<file path="src/rtl/pcie_rx.sv">
// pcie_rx: receive end of the DATA/VALID byte link. Demultiplexes tagged bytes
// into four class FIFOs, drives flow-control flags back to the transmitter, and
// offers pop-driven per-channel readout with sticky overflow reporting.
module pcie_rx #(
  parameter int DATA_WIDTH = 8,
  parameter int FIFO_DEPTH = 4,
  parameter int ADDR_WIDTH = 2,
  parameter int AF_THRESH  = 3
) (
  input  logic                      CLK,
  input  logic                      reset,
  input  logic [DATA_WIDTH-1:0]     DATA_IN,
  input  logic                      VALID_IN,
  input  logic [3:0]                POP,
  output logic [4*DATA_WIDTH-1:0]   DATA_OUT,
  output logic [3:0]                EMPTY,
  output logic [3:0]                ALMOST_FULL,
  output logic                      PAUSE,
  output logic                      ERR,
  output logic [7:0]                DROP_CNT,
  output logic [1:0]                STATE
);

  localparam logic [ADDR_WIDTH:0] FullCount = (ADDR_WIDTH+1)'(FIFO_DEPTH);
  localparam logic [ADDR_WIDTH:0] AfCount   = (ADDR_WIDTH+1)'(AF_THRESH);

  typedef enum logic [1:0] {
    StInit   = 2'd0,
    StIdle   = 2'd1,
    StActive = 2'd2,
    StError  = 2'd3
  } state_e;

  state_e                r_state, w_state_nxt;
  logic [DATA_WIDTH-1:0] r_mem  [4][FIFO_DEPTH];
  logic [ADDR_WIDTH-1:0] r_wptr [4];
  logic [ADDR_WIDTH-1:0] r_rptr [4];
  logic [ADDR_WIDTH:0]   r_count[4];
  logic [DATA_WIDTH-1:0] r_dout [4];
  logic                  r_pause;
  logic                  r_err;
  logic [7:0]            r_drop_cnt;

  logic [1:0] w_chan;
  logic       w_run;
  logic [3:0] w_full;
  logic [3:0] w_pop;
  logic [3:0] w_push;
  logic       w_ovf;
  logic       w_drop;
  logic [3:0] w_empty;
  logic [3:0] w_af;

  // Decode push/pop qualifiers and flags from the registered counts.
  always_comb begin
    w_chan = DATA_IN[DATA_WIDTH-1 -: 2];
    w_run  = (r_state == StIdle) || (r_state == StActive);
    w_full  = '0;
    w_pop   = '0;
    w_push  = '0;
    w_empty = '0;
    w_af    = '0;
    for (int i = 0; i < 4; i++) begin
      w_empty[i] = (r_count[i] == '0);
      w_af[i]    = (r_count[i] >= AfCount);
      w_full[i]  = (r_count[i] == FullCount);
      w_pop[i]   = POP[i] && !w_empty[i] && (r_state != StInit);
      // A pop on a full channel frees the slot for a same-cycle push.
      w_push[i]  = w_run && VALID_IN && (w_chan == 2'(i)) && (!w_full[i] || w_pop[i]);
    end
    w_ovf  = w_run && VALID_IN && w_full[w_chan] && !w_pop[w_chan];
    w_drop = VALID_IN && (w_ovf || (r_state == StError));
  end

  // Next-state logic; ERROR is only left through reset.
  always_comb begin
    w_state_nxt = r_state;
    unique case (r_state)
      StInit:   w_state_nxt = StIdle;
      StIdle: begin
        if (w_ovf)         w_state_nxt = StError;
        else if (VALID_IN) w_state_nxt = StActive;
      end
      StActive: begin
        if (w_ovf)                       w_state_nxt = StError;
        else if (&w_empty && !VALID_IN)  w_state_nxt = StIdle;
      end
      StError:  w_state_nxt = StError;
      default:  w_state_nxt = StInit;
    endcase
  end

  // State register and sticky error/drop bookkeeping.
  always_ff @(posedge CLK or posedge reset) begin
    if (reset) begin
      r_state    <= StInit;
      r_pause    <= 1'b0;
      r_err      <= 1'b0;
      r_drop_cnt <= 8'd0;
    end else begin
      r_state <= w_state_nxt;
      r_pause <= |w_af;
      if (w_ovf) r_err <= 1'b1;
      if (w_drop && (r_drop_cnt != 8'hFF)) r_drop_cnt <= r_drop_cnt + 8'd1;
    end
  end

  // Per-channel pointers, occupancy counts and registered read data.
  always_ff @(posedge CLK or posedge reset) begin
    if (reset) begin
      for (int i = 0; i < 4; i++) begin
        r_wptr[i]  <= '0;
        r_rptr[i]  <= '0;
        r_count[i] <= '0;
        r_dout[i]  <= '0;
      end
    end else begin
      for (int i = 0; i < 4; i++) begin
        if (w_push[i]) r_wptr[i] <= r_wptr[i] + ADDR_WIDTH'(1);
        if (w_pop[i]) begin
          r_rptr[i] <= r_rptr[i] + ADDR_WIDTH'(1);
          r_dout[i] <= r_mem[i][r_rptr[i]];
        end
        unique case ({w_push[i], w_pop[i]})
          2'b10:   r_count[i] <= r_count[i] + (ADDR_WIDTH+1)'(1);
          2'b01:   r_count[i] <= r_count[i] - (ADDR_WIDTH+1)'(1);
          default: r_count[i] <= r_count[i];
        endcase
      end
    end
  end

  // Storage array; contents are unreachable after reset since counts clear.
  always_ff @(posedge CLK) begin
    for (int i = 0; i < 4; i++) begin
      if (w_push[i]) r_mem[i][r_wptr[i]] <= DATA_IN;
    end
  end

  // Pack per-channel read data and drive the status outputs.
  always_comb begin
    DATA_OUT = '0;
    for (int i = 0; i < 4; i++) begin
      DATA_OUT[i*DATA_WIDTH +: DATA_WIDTH] = r_dout[i];
    end
    EMPTY       = w_empty;
    ALMOST_FULL = w_af;
    PAUSE       = r_pause;
    ERR         = r_err;
    DROP_CNT    = r_drop_cnt;
    STATE       = r_state;
  end

endmodule

</file>
<file path="config.mk">
export PLATFORM = ihp-sg13g2
export DESIGN_NAME = pcie_rx
export DESIGN_NICKNAME = d
export VERILOG_FILES = /design/src/rtl/pcie_rx.sv
export SDC_FILE = /design/constraint.sdc
export NUM_CORES = 1
export LEC_CHECK = 0
export ABC_CLOCK_PERIOD_IN_PS = 1700
export BUFFER_PORTS_ARGS = -buffer_cell sg13g2_buf_4
export CAP_MARGIN = 20
export CORE_MARGIN = 22
export CORE_UTILIZATION = 53
export CTS_CLUSTER_DIAMETER = 100
export DETAILED_ROUTE_END_ITERATION = 8
export GPL_ROUTABILITY_DRIVEN = 0
export PLACE_DENSITY_LB_ADDON = 0.15
export SLEW_MARGIN = 20
export SYNTH_ARGS = -nofsm -noshare
export SYNTH_HDL_FRONTEND = slang
export SYNTH_SLANG_ARGS = --single-unit
</file>
<file path="constraint.sdc">
create_clock -name CLK -period 1.7 [get_ports CLK]
set_clock_uncertainty 0.05 [all_clocks]
set_input_delay 0.17 -clock CLK [delete_from_list [all_inputs] [get_ports CLK]]
set_output_delay 0.17 -clock CLK [all_outputs]
set_load 0.02 [all_outputs]
</file>
<file path="ihp-sg13g2_excerpts/config.mk">
# From ihp-sg13g2/config.mk (excerpt)
# A value set with ?= is a default, which the design's own settings replace.
export DONT_USE_CELLS += \
sg13g2_lgcp_1 \
sg13g2_sighold \
sg13g2_slgcp_1 \
sg13g2_dfrbp_2
export MIN_ROUTING_LAYER    ?= Metal2
export MAX_ROUTING_LAYER    ?= Metal5
</file>
<file path="ihp-sg13g2_excerpts/tech.lef">
# From ihp-sg13g2/lef/sg13g2_tech.lef (excerpt)
LAYER Metal1
  TYPE ROUTING ;
  DIRECTION HORIZONTAL ;
  PITCH 0.42 ;
  WIDTH 0.16 ;
END Metal1
LAYER Metal2
  TYPE ROUTING ;
  DIRECTION VERTICAL ;
  PITCH 0.48 ;
  WIDTH 0.20 ;
END Metal2
LAYER Metal3
  TYPE ROUTING ;
  DIRECTION HORIZONTAL ;
  PITCH 0.42 ;
  WIDTH 0.20 ;
END Metal3
LAYER Metal4
  TYPE ROUTING ;
  DIRECTION VERTICAL ;
  PITCH 0.48 ;
  WIDTH 0.20 ;
END Metal4
LAYER Metal5
  TYPE ROUTING ;
  DIRECTION HORIZONTAL ;
  PITCH 0.42 ;
  WIDTH 0.20 ;
END Metal5
# From ihp-sg13g2/lef/sg13g2_stdcell.lef (excerpt)
SITE CoreSite
  CLASS CORE ;
  SIZE 0.48 BY 3.78 ;
END CoreSite
</file>
<file path="ihp-sg13g2_excerpts/setRC.tcl">
# From ihp-sg13g2/setRC.tcl (excerpt)
# Resistance in kohm and capacitance in pF, per um of wire. Final timing uses extracted values instead.
set_layer_rc -layer Metal2 -resistance 2.53519E-03 -capacitance 1.69121E-04
set_layer_rc -layer Metal3 -resistance 1.54329E-03 -capacitance 1.82832E-04
set_layer_rc -layer Metal4 -resistance 6.31424E-04 -capacitance 1.66454E-04
set_layer_rc -layer Metal5 -resistance 6.84051E-04 -capacitance 8.57431E-05
set_wire_rc -signal -resistance 2.07259E-03 -capacitance 1.73072E-04
set_wire_rc -clock -resistance 2.48603E-03 -capacitance 1.44812E-04
</file>
<file path="ihp-sg13g2_excerpts/cells.lib">
/* Excerpt of the cell library that the flow read, with its values unchanged. Cells: for some kinds
   of gate, the type with the most total area after synthesis of the first run. Some cells of the
   worst setup path after layout of the first run are included. Delay tables are given for some arcs
   of that path, cut to the rows and columns near its slews and loads. Of an arc's conditions, only
   those that set its delay on the path are kept. Further tables are examples, with their first few
   index points only. Everything else is left out. */
/* ihp-sg13g2/lib/sg13g2_stdcell_typ_1p20V_25C.lib */
library (sg13g2_stdcell_typ_1p20V_25C) {
  delay_model : table_lookup;
  capacitive_load_unit (1,pf);
  leakage_power_unit : "1pW";
  time_unit : "1ns";
  voltage_unit : "1V";
  input_threshold_pct_fall : 50;
  input_threshold_pct_rise : 50;
  nom_temperature : 25;
  nom_voltage : 1.2;
  output_threshold_pct_fall : 50;
  output_threshold_pct_rise : 50;
  slew_lower_threshold_pct_fall : 20;
  slew_lower_threshold_pct_rise : 20;
  slew_upper_threshold_pct_fall : 80;
  slew_upper_threshold_pct_rise : 80;
  operating_conditions (sg13g2_stdcell_typ_1p20V_25C) {
    process : 1;
    temperature : 25;
    voltage : 1.2;
  }
  power_lut_template (POWER_7x7ds1) {
    variable_1 : input_transition_time;
    variable_2 : total_output_net_capacitance;
  }
  lu_table_template (TIMING_DELAY_7x7ds1) {
    variable_1 : input_net_transition;
    variable_2 : total_output_net_capacitance;
  }
  power_lut_template (passive_POWER_7x1ds1) {
    variable_1 : input_transition_time;
  }
  cell (sg13g2_and4_1) {
    area : 14.5152;
    pin (X) {
      direction : "output";
      function : "(A*B*C*D)";
      timing () {
        related_pin : "D";
        timing_sense : positive_unate;
        timing_type : combinational;
        cell_rise (TIMING_DELAY_7x7ds1) {
          index_1 ("0.0186, 0.0966");
          index_2 ("0.001, 0.0234");
          values ( \
            "0.139669, 0.222515", \
            "0.167619, 0.250848" \
          );
        }
      }
    }
    pin (A) {
      direction : "input";
      capacitance : 0.00236977;
    }
    pin (B) {
      direction : "input";
      capacitance : 0.00249579;
    }
    pin (C) {
      direction : "input";
      capacitance : 0.00249119;
    }
    pin (D) {
      direction : "input";
      capacitance : 0.00249915;
    }
  }
  cell (sg13g2_buf_1) {
    area : 7.2576;
    cell_leakage_power : 110.317;
    pin (X) {
      direction : "output";
      function : "A";
      timing () {
        related_pin : "A";
        timing_sense : positive_unate;
        timing_type : combinational;
        cell_rise (TIMING_DELAY_7x7ds1) {
          index_1 ("0.174, 0.3294, 0.6408");
          index_2 ("0.001, 0.0234");
          values ( \
            "0.103788, 0.170779", \
            "0.132908, 0.202704", \
            "0.172056, 0.249008" \
          );
        }
      }
    }
    pin (A) {
      direction : "input";
      capacitance : 0.00226339;
    }
  }
  cell (sg13g2_dfrbpq_1) {
    area : 48.9888;
    cell_leakage_power : 510.516;
    pin (Q) {
      direction : "output";
      function : "IQ";
      timing () {
        related_pin : "CLK";
        timing_sense : non_unate;
        timing_type : rising_edge;
        cell_rise (TIMING_DELAY_7x7ds1) {
          index_1 ("0.0186, 0.0966, 0.174");
          index_2 ("0.001, 0.0234, 0.039");
          values ( \
            "0.156312, 0.221556, 0.264872", \
            "0.193883, 0.259702, 0.303134", \
            "0.219552, 0.28525, 0.328671" \
          );
        }
      }
    }
    pin (CLK) {
      direction : "input";
      capacitance : 0.00276968;
      internal_power () {
        rise_power (passive_POWER_7x1ds1) {
          index_1 ("0.0186, 0.0966, 0.174");
          values ( \
            "0.0110468, 0.0106605, 0.0106869" \
          );
        }
      }
    }
    pin (D) {
      direction : "input";
      capacitance : 0.00141962;
    }
    pin (RESET_B) {
      direction : "input";
      capacitance : 0.00508666;
    }
    ff (IQ,IQN) {
      clear : "RESET_B'";
      clocked_on : "CLK";
      next_state : "D";
    }
  }
  cell (sg13g2_mux2_1) {
    area : 18.144;
    cell_leakage_power : 246.339;
    pin (X) {
      direction : "output";
      function : "(!S*A0)+(S*A1)";
      timing () {
        related_pin : "S";
        timing_sense : negative_unate;
        timing_type : combinational;
        when : "(A0 * !A1)";
        cell_rise (TIMING_DELAY_7x7ds1) {
          index_1 ("0.0966, 0.174, 0.3294");
          index_2 ("0.001, 0.0234, 0.039");
          values ( \
            "0.148863, 0.218209, 0.261906", \
            "0.169573, 0.238893, 0.282511", \
            "0.198968, 0.268352, 0.312032" \
          );
        }
      }
      internal_power () {
        related_pin : "S";
        rise_power (POWER_7x7ds1) {
          index_1 ("0.0186, 0.0966, 0.174");
          index_2 ("0.001, 0.0234");
          values ( \
            "0.00907677, 0.00945737", \
            "0.00898543, 0.00934673", \
            "0.00895423, 0.00924473" \
          );
        }
      }
    }
    pin (A0) {
      direction : "input";
      capacitance : 0.00278055;
    }
    pin (A1) {
      direction : "input";
      capacitance : 0.00288461;
    }
    pin (S) {
      direction : "input";
      capacitance : 0.00505031;
    }
  }
  cell (sg13g2_nand3b_1) {
    area : 12.7008;
    pin (Y) {
      direction : "output";
      function : "!(!A_N*B*C)";
      timing () {
        related_pin : "B";
        timing_sense : negative_unate;
        timing_type : combinational;
        cell_fall (TIMING_DELAY_7x7ds1) {
          index_1 ("0.0186, 0.0966");
          index_2 ("0.001, 0.0234");
          values ( \
            "0.0562315, 0.19242", \
            "0.0810279, 0.225939" \
          );
        }
      }
    }
    pin (A_N) {
      direction : "input";
      capacitance : 0.00222256;
    }
    pin (B) {
      direction : "input";
      capacitance : 0.00297309;
    }
    pin (C) {
      direction : "input";
      capacitance : 0.00298984;
    }
  }
  cell (sg13g2_o21ai_1) {
    area : 9.072;
    cell_leakage_power : 126.64;
    pin (Y) {
      direction : "output";
      function : "!((A1+A2)*B1)";
    }
    pin (A1) {
      direction : "input";
      capacitance : 0.00337155;
    }
    pin (A2) {
      direction : "input";
      capacitance : 0.0033406;
    }
    pin (B1) {
      direction : "input";
      capacitance : 0.00320963;
    }
  }
  cell (sg13g2_xnor2_1) {
    area : 14.5152;
    cell_leakage_power : 194.767;
    pin (Y) {
      direction : "output";
      function : "!(A^B)";
    }
    pin (A) {
      direction : "input";
      capacitance : 0.00562179;
    }
    pin (B) {
      direction : "input";
      capacitance : 0.00508831;
    }
  }
  cell (sg13g2_xor2_1) {
    area : 14.5152;
    pin (X) {
      direction : "output";
      function : "(A^B)";
      timing () {
        related_pin : "A";
        timing_sense : positive_unate;
        timing_type : combinational;
        when : "!B";
        cell_rise (TIMING_DELAY_7x7ds1) {
          index_1 ("0.0966, 0.174");
          index_2 ("0.001, 0.0234, 0.039");
          values ( \
            "0.108702, 0.241829, 0.332504", \
            "0.133612, 0.266107, 0.356604" \
          );
        }
      }
    }
    pin (A) {
      direction : "input";
      capacitance : 0.00574527;
    }
    pin (B) {
      direction : "input";
      capacitance : 0.00513561;
    }
  }
}
</file>
== Yosys cells after proc, flatten, opt, wreduce, memory -nomap -nowiden ==
Memories as Yosys holds them, arrays and structs flattened.
Index checks and enable logic that the tools add are counted.
Word-level totals
  bits in registers: 72
  bits in writable memories: 128
  logic and storage cells: 193
  memories: 1
Operators by class
  add/sub/neg operators: 17
  magnitude comparators: 17
  equal/unequal tests: 21
  muxes and demuxes: 50
  bitwise operators: 8
  reduce and logical (&&, ||, !) cells: 59
Memories
  r_mem: words 4, bits a word 32, rd ports 4, clocked after memory_dff 0, write ports 1, line 35  | logic [DATA_WIDTH-1:0] r_mem [4][FIFO_DEPTH];
Operators with widths (count)
  $mux 32: 10
  $mux 8: 12
  $reduce_or 32->1: 3
  $bmux 8 s2: 4
  $demux 8 s2: 4
  $logic_and 1x1->1: 26
  $ge 3x3->1 const B: 8
  $not 2->3: 8
  $pmux 3 s2: 4
  $add 2x1->2 const B: 8
  $eq 2x2->1 const B: 8
  $mux 2: 7
  $add 3x1->3 const B: 4
  $eq 2x1->1 const B: 6
  $eq 3x3->1 const B: 4
  $ge 3x2->1 const B: 4
  $logic_not 3->1: 4
  $lt 3x1->1 const B: 4
  $sub 3x1->3 const B: 4
  $logic_not 1->1: 10
  $reduce_bool 2->1: 5
  $add 8x1->8 const B: 1
  $ne 8x8->1 const B: 1
  $pmux 2 s4: 1
  other kinds (10): 22

== Depth between registers and ports, before layout ==
Gate-level depths: netlist of the first run.
  depth after elaboration: 12
  mapped depth: 9
  gate-level depth less buffers: 6

== Worst setup path after synthesis of the first run ==
No wires, ideal clock.
  path type: register to register
  start: register r_state[1] (netlist: STATE[1])
  end: memory r_mem[3][24] in the netlist's numbering
  data arrival time: 1.399 ns
  required time: 1.528 ns
  slack: 0.129 ns
  cell stages (with the launch flop): 9
  buffers on the path: 2
  cells stage by stage: dfrbpq_1 -> buf_16 -> xor2_1 -> nand4_1 -> nor2b_2 -> nor2b_2 -> nor2b_2 -> buf_8 -> mux2_1
On the way
  word-level cells in the longest chain between the ends: 11
Ends and longest elaborated chain
  start, declared: line 34  | state_e r_state, w_state_nxt;
  start signal, assigned: line 96  | r_state <= StInit;
  start signal, assigned: line 101  | r_state <= w_state_nxt;
  $eq 2x1->1 / $eq 2x2->1 (equally long branches): line 57  | w_run = (r_state == StIdle) || (r_state == StActive);
  $logic_or 1x1->1: line 57
  $logic_and 1x1->1 (3 in a row): line 69  | w_push[i] = w_run && VALID_IN && (w_chan == 2'(i)) && (!w_full[i] || w_pop[i]);
  $mux 1: line 136  | if (w_push[i]) r_mem[i][r_wptr[i]] <= DATA_IN;
  $mux 32 (not written as such): line 136
  $reduce_or 32->1 (no line)
  $mux 2 (no line) / $mux 32 (equally long branches) (3 in a row)
  end, declared: line 35
Several ways; a longest one is shown, not always the timed one.

== Worst setup path in the final report of the first run ==
  start: register r_state[1] (netlist: STATE[1])
  end: memory r_mem[0][16] in the netlist's numbering
Same word-level chain as after synthesis.

== The excerpt's cells in the synthesized netlist of the first run ==
Cells by type
  dfrbpq_1: count 200, area 9797.8 um^2
  mux2_1: count 129, area 2340.6 um^2
  buf_1: count 40, area 290.3 um^2
  xnor2_1: count 16, area 232.2 um^2
  o21ai_1: count 19, area 172.4 um^2
  xor2_1: count 10, area 145.2 um^2
  nand3b_1: count 3, area 38.1 um^2
  and4_1: count 1, area 14.5 um^2
  other types (28): count 230, area 3108.0 um^2
  all cells: count 648, area 16139.0 um^2

== Worst setup path after layout of the first run, arc by arc ==
Extracted parasitics: loads include the wires, and delays are computed at the effective capacitance, not at the whole load.
Start of the path
  path type: register to register
  clock arrival at the launching flip-flop: 0.3776 ns
Arcs
  dfrbpq_1: pins CLK -> Q, edges rise -> rise, input wire delay 0.0000 ns, slew at the input 0.0336 ns, fanout 6, load capacitance 0.0268 pF, cell delay 0.2380 ns, arrival at the output 0.6156 ns
  xor2_1: pins A -> X, edges rise -> rise, input wire delay 0.0003 ns, slew at the input 0.1143 ns, fanout 5, load capacitance 0.0205 pF, cell delay 0.2300 ns, arrival at the output 0.8459 ns
  buf_1: pins A -> X, edges rise -> rise, input wire delay 0.0002 ns, slew at the input 0.1943 ns, fanout 2, load capacitance 0.0078 pF, cell delay 0.1281 ns, arrival at the output 0.9741 ns
  and4_1: pins D -> X, edges rise -> rise, input wire delay 0.0001 ns, slew at the input 0.0459 ns, fanout 4, load capacitance 0.0185 pF, cell delay 0.2140 ns, arrival at the output 1.1882 ns
  and2_1: pins A -> X, edges rise -> rise, input wire delay 0.0002 ns, slew at the input 0.0979 ns, fanout 4, load capacitance 0.0183 pF, cell delay 0.1526 ns, arrival at the output 1.3410 ns
  nand3b_1: pins B -> Y, edges rise -> fall, input wire delay 0.0002 ns, slew at the input 0.0854 ns, fanout 3, load capacitance 0.0094 pF, cell delay 0.1310 ns, arrival at the output 1.4722 ns
  buf_2: pins A -> X, edges fall -> fall, input wire delay 0.0001 ns, slew at the input 0.1044 ns, fanout 7, load capacitance 0.0580 pF, cell delay 0.1750 ns, arrival at the output 1.6472 ns
  mux2_1: pins S -> X, edges fall -> rise, input wire delay 0.0010 ns, slew at the input 0.0980 ns, fanout 1, load capacitance 0.0036 pF, cell delay 0.1573 ns, arrival at the output 1.8055 ns
End of the path
  data arrival time: 1.8055 ns
  required time: 1.9036 ns
  slack: 0.0980 ns

==> results of run 1 <==
## cell usage in the layout, fill, tap and decap left out, drive strengths merged
cell         count
a221oi           8
or2             11
nand2           21
or4              1
and2            13
a22oi            3
nor2            16
and3             4
xnor2           16
buf            190
tiehi          128
nand4            5
dfrbpq         200
a21o             5
nor2b           18
xor2            10
nor4             2
nand2b          15
and4             1
dlygate4sd3      4
mux4            32
nand3           10
a21oi            9
nor3            17
nand3b           3
mux2           130
inv             26
o21ai           19
## worst min-delay path, cell delays in order
cell     delay, ps
buf_4           80
nand4_1         60
a21oi_2         70
xor2_1          60
## power groups by stage
stage | logic (mW) | clock network (mW) | registers [mW]
finish | 3.16 | 4.20 | 8.99
global route | 3.41 | 4.44 | 9.11
CTS | 3.20 | 4.25 | 9.00
detailed placement | 3.17 | 0 | 9.05
global placement | 3.10 | 0 | 8.98
floorplan | 2.43 | 0 | 8.81
## metrics by stage
stage	hold WS, ps	utilization (%)	area [sq um]
after floorplan	204	-	17100
after global placement	215	60.7	18000
after detailed placement	217	60.7	18000
after CTS	42.6	66.2	19600
after global routing	68.0	66.5	19700
final	60.4	66.5	19700
## area by class of cell
class | instances | share of cell area (%)
Clock buffer | 49 | 7.63
Timing Repair Buffer | 145 | 8.36
Tie cell | 128 | 4.71
Multi-Input combinational cell | 369 | 28.9
Sequential cell | 200 | 49.7
Clock inverter | 8 | 0.221
Inverter | 18 | 0.497
## registers in the layout (all words and copies together), names as in the netlist
signal and count:
r_mem 128, DATA_OUT 32, r_count 12, DROP_CNT 8, r_rptr 8, r_wptr 8, STATE 2, ERR 1
PAUSE 1
## cells by family (layout without fill, tap and decap cells)
group	after synthesis	after routing	share of synthesized area, %
flops	200	200	60.7
compound gates	44	44	2.92
mux	162	162	22.2
simple gates	137	137	7.71
buf+inv	78	220	4.09
other cells	1	128	0.0450
xor+xnor	26	26	2.34
## metal layers
metal,wire (um),up-vias,part of all wire (%)
Metal1,-,2871,-
Metal2,15300,2483,57
Metal3,11000,84,41
Metal4,370,0,1.4
Metal5,0,-,0
## final timing paths
path | from | end | depth (start not counted)
max | STATE[1]$_DFFE_PP0P_ | r_mem[0][16]$_DFFE_PP_ | 7
min | VALID_IN | r_wptr[2]$_DFFE_PP0P_ | 4
max reg2reg | STATE[1]$_DFFE_PP0P_ | r_mem[0][16]$_DFFE_PP_ | 7
min reg2reg | r_mem[0][22]$_DFFE_PP_ | r_mem[0][22]$_DFFE_PP_ | 1
max in group asynchronous | reset | DROP_CNT[3]$_DFFE_PP0P_ | 4
min in group asynchronous | reset | DATA_OUT[30]$_DFFE_PP0P_ | 2
## what timing repair did
item                                   CTS  global route
endpoints found under the hold margin    9             0
setup buffers                            0             5
setup endpoints to repair                0            57
resized for setup                        0             5
hold buffers                             4             0
==> impl_metrics.json, run 1 <==
{
  "drv_fanout": 1,
  "tritoncts": "built",
  "fp.dieH_um": 219,
  "totalPowerFinal_mw": 16.4,
  "crit_chain": "xor2_1, buf_1, and4_1, and2_1, nand3b_1, buf_2, mux2_1",
  "violations": "fanout limit",
  "multi_input_area_sq_um": 5690,
  "setup_ws_ps": 98.0,
  "layout-drive-gt1-share_pct": 16.1,
  "synth_common_cells": "dfrbpq_1 (200), mux2_1 (129), buf_1 (40)",
  "dr_total_vias": 5438,
  "clock_latency_ps": 380,
  "critical_path_arrival_ps": 1810,
  "peakVddDrop_uv": 8580,
  "ys_top_cells_by_area": "dfrbpq_1 (61%), mux2_1 (15%), mux4_1 (7.6%), buf_1 (1.8%), xnor2_1 (1.4%)",
  "fp.dieW_um": 219,
  "metal4_usage_pct": 0,
  "tightest_slew_ps": 358,
  "cts_buffer_depth": 3,
  "maxSlewViolCount": 0,
  "crit_required_ps": 1900,
  "synth_cell_type_count": 36,
  "leakagePower_nw": 772,
  "busiest_layer": "Metal2",
  "p_seq_share_pct": 55.0,
  "portBuffers": 66,
  "hold_violations": 0,
  "grt_pass1_vias": 5904,
  "grt_pass1_wl_um": 42000,
  "cp_max_fo": 7,
  "cp_num_buf_inv": 2,
  "synth.most_common_cell": "dfrbpq_1",
  "core_sq_um": 29600,
  "clock_sinks": 200,
  "synthFlopType": "dfrbpq_1",
  "final_cells": 917,
  "diodes": 0,
  "track_usage_pct": 7.64,
  "grt-ovfl-total": 0,
  "dp_slack_ps": 77.6,
  "critPathSlowestCell": "dfrbpq_1",
  "viasPerCell": 5.93,
  "fin_nets": 926,
  "n_fill_cell": 1312,
  "wl_um": 26700,
  "power.switching_mw": 3.23,
  "h-tree-depth": 5,
  "yosys_warnings": 1,
  "finalCriticalPeriod_ps": 1600,
  "drc": 0,
  "start_util_pct": 54.5,
  "critPathTopFamily": "simple AND/OR/NAND/NOR gates",
  "comb_power_share_pct": 19.3,
  "drt_iter0_drc": 207,
  "relSlewSlack_pct": 85.7,
  "max_stage_delay_ps": 240,
  "setup_viol": 0,
  "row_count": 45,
  "endpoint_kind": "flip-flop",
  "syn2layout_area_growth_pct": 22.1,
  "switching_share_pct": 19.8,
  "grt_use_metal3_pct": 11.4,
  "io_pins": 67,
  "antenna_found_initial": 0,
  "period_share_pct": 94.2,
  "synth_top_area_share_pct": 60.7,
  "p_clk_share_pct": 25.7,
  "max-cap-violations": 0,
  "p_int_mw": 13.1,
  "ant_nets": 0,
  "cts-root-buf": "buf_8",
  "fp.dieArea_sq_um": 47700,
  "min_path_type": "input port to flip-flop",
  "path_clk_slew_ps": 30,
  "ys_seq_elements": 200,
  "taps": 0,
  "post_drt_wl_per_cell_um": 29.1,
  "yosysTopAreaCell": "dfrbpq_1",
  "regArea_sq_um": 9800,
  "tns_ps": 0,
  "grt_setup_unrepaired": "no",
  "grt_max_degree": 17,
  "seq_area_frac_synth_pct": 60.7,
  "startpoint_type": "flip-flop",
  "syn_inst": 648,
  "metal2_usage_pct": 20.1,
  "placedCellCount": 851,
  "max_freq_mhz": 624,
  "drtPass1Iterations": 4,
  "ff2ff_setup_slack_ps": 100,
  "outcome": "complete, but fails checks",
  "synth_area_sq_um": 16100,
  "cts_buffers": 49,
  "p_per_area_nw_per_um2": 830,
  "syn_area_per_cell_sq_um": 24.9,
  "hpwl_um": 19800,
  "criticalPathCategory": "flip-flop to flip-flop"
}
Note: power is estimated with default switching activity, not from simulation.
==> inputs of run 2 (changes only) <==
--- a/config.mk
+++ b/config.mk
@@ -9,7 +9,7 @@
 export BUFFER_PORTS_ARGS = -buffer_cell sg13g2_buf_4
 export CAP_MARGIN = 20
 export CORE_MARGIN = 22
-export CORE_UTILIZATION = 53
+export CORE_UTILIZATION = 30
 export CTS_CLUSTER_DIAMETER = 100
 export DETAILED_ROUTE_END_ITERATION = 8
 export GPL_ROUTABILITY_DRIVEN = 0
==> run 2 against run 1 <==
Effect of this change:
- the run still ends with fanout limit unresolved
- clock power rose by 1%
- combinational power barely moved
- global-route usage fell by 2.7 points
- sequential power barely moved
- final cell count rose by 1.5%
- worst hold slack improved by 19 ps
- die area rose by 59%
- routed wire length rose by 4.2%
- critical path depth rose by 2
- cell area rose by 0.67%
- sequential share of layout area fell by 0.33 points
- power rose by 0.16%
- largest power group unchanged
- highest routed layer unchanged
==> impl_metrics.json, run 2 (synthesis gave the netlist of run 1 again) <==
{
  "outcome": "complete, but fails checks",
  "violations": "fanout limit",
  "p_per_area_nw_per_um2": 825,
  "p_clk_share_pct": 26.0,
  "grt_pass1_wl_um": 42600,
  "max-cap-violations": 0,
  "dp_slack_ps": 49.0,
  "drc": 0,
  "n_fill_cell": 3281,
  "drt_iter0_drc": 189,
  "clock_sinks": 200,
  "row_count": 61,
  "ant_nets": 0,
  "hpwl_um": 20200,
  "r2r_start": "STATE[0]$_DFFE_PP0P_",
  "largest_reg_flops": 128,
  "drtPass1Iterations": 4,
  "viasPerCell": 5.66,
  "comb_power_share_pct": 19.3,
  "period_share_pct": 94.2,
  "power.switching_mw": 3.24,
  "portBuffers": 66,
  "track_usage_pct": 4.94,
  "relSlewSlack_pct": 85.5,
  "cts_buffer_depth": 3,
  "min_path_type": "input port to flip-flop",
  "drv_fanout": 1,
  "syn2layout_area_growth_pct": 23.0,
  "setup_ws_ps": 99.2,
  "hold_depth": 4,
  "p_seq_share_pct": 54.7,
  "finalCriticalPeriod_ps": 1600,
  "h-tree-depth": 5,
  "grt-ovfl-total": 0,
  "cts_buffers": 49,
  "tritoncts": "built",
  "io_pins": 67,
  "switching_share_pct": 19.8,
  "peakVddDrop_uv": 5300,
  "startpoint_type": "flip-flop",
  "post_drt_wl_per_cell_um": 29.8,
  "core_sq_um": 53500,
  "crit_required_ps": 1890,
  "timing.rr.end": "DROP_CNT[3]$_DFFE_PP0P_",
  "antenna_found_initial": 0,
  "max_freq_mhz": 625,
  "finish.utilization_pct": 37.1,
  "grt_max_degree": 17,
  "setup_viol": 0,
  "grt_pass1_vias": 5902,
  "leakagePower_nw": 2230,
  "critical_path_arrival_ps": 1790,
  "ff2ff_path_depth": 9,
  "tns_ps": 0,
  "layout-drive-gt1-share_pct": 15.9,
  "ff2ff_setup_slack_ps": 100,
  "fp.dieW_um": 276,
  "p_int_mw": 13.1,
  "fin_nets": 940,
  "whs_endpoint": "r_wptr[2]$_DFFE_PP0P_",
  "taps": 0,
  "dr_total_vias": 5274,
  "multi_input_area_sq_um": 5680,
  "diodes": 0,
  "start_util_pct": 30.2,
  "hold_violations": 0,
  "mostFrequentLayoutCells": "dfrbpq_1 (200), mux2_1 (129), tiehi (128), buf_4 (74), buf_1 (63)",
  "tightest_slew_ps": 364,
  "final_common_cell": "dfrbpq_1",
  "cts-root-buf": "buf_8",
  "path_clk_slew_ps": 30,
  "cp_max_fo": 6,
  "endpoint_kind": "flip-flop",
  "maxSlewViolCount": 0,
  "regArea_sq_um": 9800,
  "fp.dieH_um": 276,
  "grt_setup_unrepaired": "no",
  "wl_um": 27800,
  "min-delay-start": "VALID_IN",
  "fp.dieArea_sq_um": 76100,
  "clock_latency_ps": 370,
  "criticalPathCategory": "flip-flop to flip-flop"
}
==> run 2: per-layer routing <==
layer   vias up  global-route usage (%)  wire (um)
Metal1     2905                       -          -
Metal2     2349                    11.7      14900
Metal4        0                       0        143
Metal5        -                       0          0
Metal3       20                    8.37      12700
==> run 2: worst max path at each step <==
stage | from | slack, ps | depth (start not counted) | endpoint
floorplan | reset | 20 | 1 | DATA_OUT[0]$_DFFE_PP0P_
global placement | STATE[1]$_DFFE_PP0P_ | 70 | 8 | DROP_CNT[3]$_DFFE_PP0P_
detailed placement | STATE[1]$_DFFE_PP0P_ | 50 | 8 | DROP_CNT[3]$_DFFE_PP0P_
CTS | STATE[1]$_DFFE_PP0P_ | 40 | 8 | DROP_CNT[3]$_DFFE_PP0P_
global route | STATE[1]$_DFFE_PP0P_ | 2 | 8 | r_mem[2][25]$_DFFE_PP_
finish | STATE[0]$_DFFE_PP0P_ | 100 | 9 | DROP_CNT[3]$_DFFE_PP0P_
==> run 2: area by class of cell <==
type                       count  area share (%)
tie                          128            4.68
clock buffer                  49            7.58
inverter                      18           0.494
clock inverter                 8           0.219
multi-input combinational    369            28.6
timing repair buffer         159            9.05
sequential                   200            49.4
==> run 2: power groups by stage <==
stage | Sequential (mW) | Combinational, mW | Clock (mW)
after CTS | 8.98 | 3.22 | 4.35
after global placement | 9.05 | 3.19 | 0
after floorplan | 8.81 | 2.43 | 0
after global routing | 9.11 | 3.42 | 4.56
after detailed placement | 9.04 | 3.20 | 0
final | 8.96 | 3.16 | 4.26
==> run 2: per-stage QoR <==
| stage | hold WS, ps | area, sq um | power [mW] | std cells |
|---|---|---|---|---|
| finish | 79.3 | 19800 | 16.4 | 931 |
| CTS | 63.2 | 19700 | 16.6 | 922 |
| detailed placement | 216 | 18100 | 12.2 | 860 |
| global route | 87.2 | 19800 | 17.1 | 931 |
| global placement | 216 | 18100 | 12.2 | 860 |
| floorplan | 204 | 17100 | 11.2 | 775 |
==> run 2: repair_timing <==
item	4_1_cts	5_1_grt
endpoints found under the setup margin	0	55
hold buffers	5	0
setup buffers	0	9
hold endpoints to repair	17	0
resized for setup	0	4
==> run 2: worst max-delay path, stage by stage, from the launching register on <==
cell,delay [ps]
dfrbpq_1,210
buf_1,130
o21ai_1,140
buf_2,130
nor4_1,50
a221oi_1,160
a22oi_1,160
buf_2,140
nor4_1,190
xnor2_1,130
==> inputs of run 3 (changes only) <==
--- a/config.mk
+++ b/config.mk
@@ -14,6 +14,7 @@
 export DETAILED_ROUTE_END_ITERATION = 8
 export GPL_ROUTABILITY_DRIVEN = 0
 export PLACE_DENSITY_LB_ADDON = 0.15
+export RECOVER_POWER = 50
 export SLEW_MARGIN = 20
 export SYNTH_ARGS = -nofsm -noshare
 export SYNTH_HDL_FRONTEND = slang
==> run 3 against run 2 <==
Effect of this change:
- the run still ends with fanout limit unresolved
- largest cell class unchanged
- non-clock buffer count stayed put
- routed wire length increased by 0.15%
- combinational power decreased by 6%
- core utilization shrank 0.79 points
- count of clock-buffer cells in the layout stayed put
- critical endpoint unchanged
- setup slack better by 19 ps
- fmax is 1.2% higher
- final cell count did not move
- cell area shrank 2.1%
==> impl_metrics.json, run 3 (synthesis gave the netlist of run 1 again) <==
{
  "wl_um": 27800,
  "syn2layout_area_growth_pct": 20.3,
  "grt_pass1_wl_um": 42600,
  "start_util_pct": 30.2,
  "hold_violations": 0,
  "io_pins": 67,
  "startpoint_type": "flip-flop",
  "core_sq_um": 53500,
  "cts_buffers": 49,
  "max_stage_delay_ps": 210,
  "tightest_slew_ps": 362,
  "fin_nets": 940,
  "criticalPathCategory": "flip-flop to flip-flop",
  "cp_max_fo": 6,
  "p_clk_share_pct": 26.3,
  "path_clk_slew_ps": 30,
  "drt-metal2-wl_um": 14900,
  "grt_pass1_vias": 5902,
  "dr_total_vias": 5293,
  "finalCriticalPeriod_ps": 1580,
  "setup_viol": 0,
  "p_int_mw": 13.0,
  "diodes": 0,
  "leakagePower_nw": 2240,
  "taps": 0,
  "ff2ff_setup_slack_ps": 120,
  "power.switching_mw": 3.23,
  "grt_max_degree": 17,
  "cp_num_buf_inv": 3,
  "critPathSlowestCell": "dfrbpq_1",
  "crit_chain": "buf_1, o21ai_1, buf_2, nor4_1, a221oi_1, a22oi_1, buf_2, nor4_1, xnor2_1",
  "busiest_layer": "Metal2",
  "switching_share_pct": 19.9,
  "maxSlewViolCount": 0,
  "violations": "fanout limit",
  "fp.dieW_um": 276,
  "finish.utilization_pct": 36.3,
  "p_per_area_nw_per_um2": 833,
  "peakVddDrop_uv": 9160,
  "final_common_cell": "dfrbpq_1",
  "hpwl_um": 20200,
  "clock_sinks": 200,
  "viasPerCell": 5.69,
  "multi_input_area_sq_um": 5670,
  "antenna_found_initial": 0,
  "grt_setup_unrepaired": "no",
  "crit_required_ps": 1890,
  "critical_path_arrival_ps": 1770,
  "post_drt_wl_per_cell_um": 29.9,
  "ant_nets": 0,
  "h-tree-depth": 5,
  "track_usage_pct": 4.94,
  "regArea_sq_um": 9800,
  "row_count": 61,
  "metal3_wirelength_um": 12700,
  "endpoint_kind": "flip-flop",
  "tns_ps": 0,
  "drv_fanout": 1,
  "metal4_usage_pct": 0,
  "clock_latency_ps": 370,
  "cts_buffer_depth": 3,
  "tritoncts": "built",
  "period_share_pct": 93.0,
  "comb_power_share_pct": 18.4,
  "wl_metal4_um": 129,
  "cts-root-buf": "buf_8",
  "totalPowerFinal_mw": 16.2,
  "critPathTopFamily": "compound AO/OA/AOI/OAI gates",
  "relSlewSlack_pct": 85.6,
  "layout-drive-gt1-share_pct": 9.56,
  "largest_reg_flops": 128,
  "metal2_usage_pct": 11.7,
  "portBuffers": 66,
  "outcome": "complete, but fails checks",
  "max_freq_mhz": 632,
  "drtPass1Iterations": 4,
  "grt_use_metal3_pct": 8.37,
  "max-cap-violations": 0,
  "fp.dieArea_sq_um": 76100,
  "min_path_type": "input port to flip-flop",
  "n_fill_cell": 3324,
  "mostFrequentLayoutCells": "dfrbpq_1 (200), mux2_1 (129), tiehi (128), buf_1 (120), buf_8 (33)",
  "p_seq_share_pct": 55.3,
  "grt-ovfl-total": 0,
  "drc": 0,
  "fp.dieH_um": 276,
  "drt_iter0_drc": 185
}
-- run 3: cell types whose count changed in the layout (fill, tap and decap cells not counted) --
cell / before / now
dlygate4sd2_1: 0 / 1
nand2b_2: 1 / 0
buf_8: 35 / 33
buf_4: 74 / 21
nand2b_1: 14 / 15
buf_1: 63 / 120
buf_2: 15 / 12
-- run 3: worst min-delay path: stages --
cell and delay (ps):
buf_4 80, nand4_1 70, a21oi_2 70, xor2_1 70
-- run 3: metal layers --
layer   vias up  share of wire [%]
Metal1     2907                  -
Metal2     2357                 54
Metal3       29                 46
Metal4        0               0.46
Metal5        -                  0
-- run 3: power by group through the flow --
stage	logic [mW]	registers (mW)	clock network (mW)
2_1_floorplan	2.43	8.81	0
3_3_place_gp	3.19	9.05	0
3_5_place_dp	3.20	9.04	0
4_1_cts	3.22	8.98	4.35
5_1_grt	3.24	9.09	4.56
6_report	2.98	8.95	4.26
-- run 3: path summary, 6_finish.rpt --
| kind | start | to | cells after the start |
|---|---|---|---|
| min in group asynchronous | reset | PAUSE$_DFF_PP0_ | 3 |
| hold / removal | VALID_IN | r_wptr[2]$_DFFE_PP0P_ | 4 |
| setup / recovery | STATE[0]$_DFFE_PP0P_ | DROP_CNT[3]$_DFFE_PP0P_ | 9 |
| setup reg to reg | STATE[0]$_DFFE_PP0P_ | DROP_CNT[3]$_DFFE_PP0P_ | 9 |
| hold reg to reg | r_mem[2][14]$_DFFE_PP_ | r_mem[2][14]$_DFFE_PP_ | 1 |
| max in group asynchronous | reset | r_wptr[5]$_DFFE_PP0P_ | 5 |
-- run 3: layout make-up --
type / count / share of cell area [%]
Multi-Input combinational cell: 369 / 29.2
Clock inverter: 8 / 0.224
Clock buffer: 49 / 7.74
Inverter: 18 / 0.504
Sequential cell: 200 / 50.4
Tie cell: 128 / 4.78
Timing Repair Buffer: 159 / 7.11
-- run 3: repair_timing --
item                                    in CTS  in global routing
resized for setup                            0                  4
hold buffers                                 5                  0
endpoints found under the setup margin       0                 55
endpoints found under the hold margin       17                  0
setup buffers                                0                  9
-- run 3: through the flow --
| step | cell area [sq um] | instances | hold slack [ps] | worst slack (ps) |
|---|---|---|---|---|
| after CTS | 19700 | 922 | 63.2 | 39.3 |
| after global routing | 19400 | 931 | 87.2 | 1.60 |
| after floorplan | 17100 | 775 | 204 | 17.7 |
| final | 19400 | 931 | 78.4 | 119 |
| after detailed placement | 18100 | 860 | 216 | 49.0 |
| after global placement | 18100 | 860 | 216 | 69.5 |
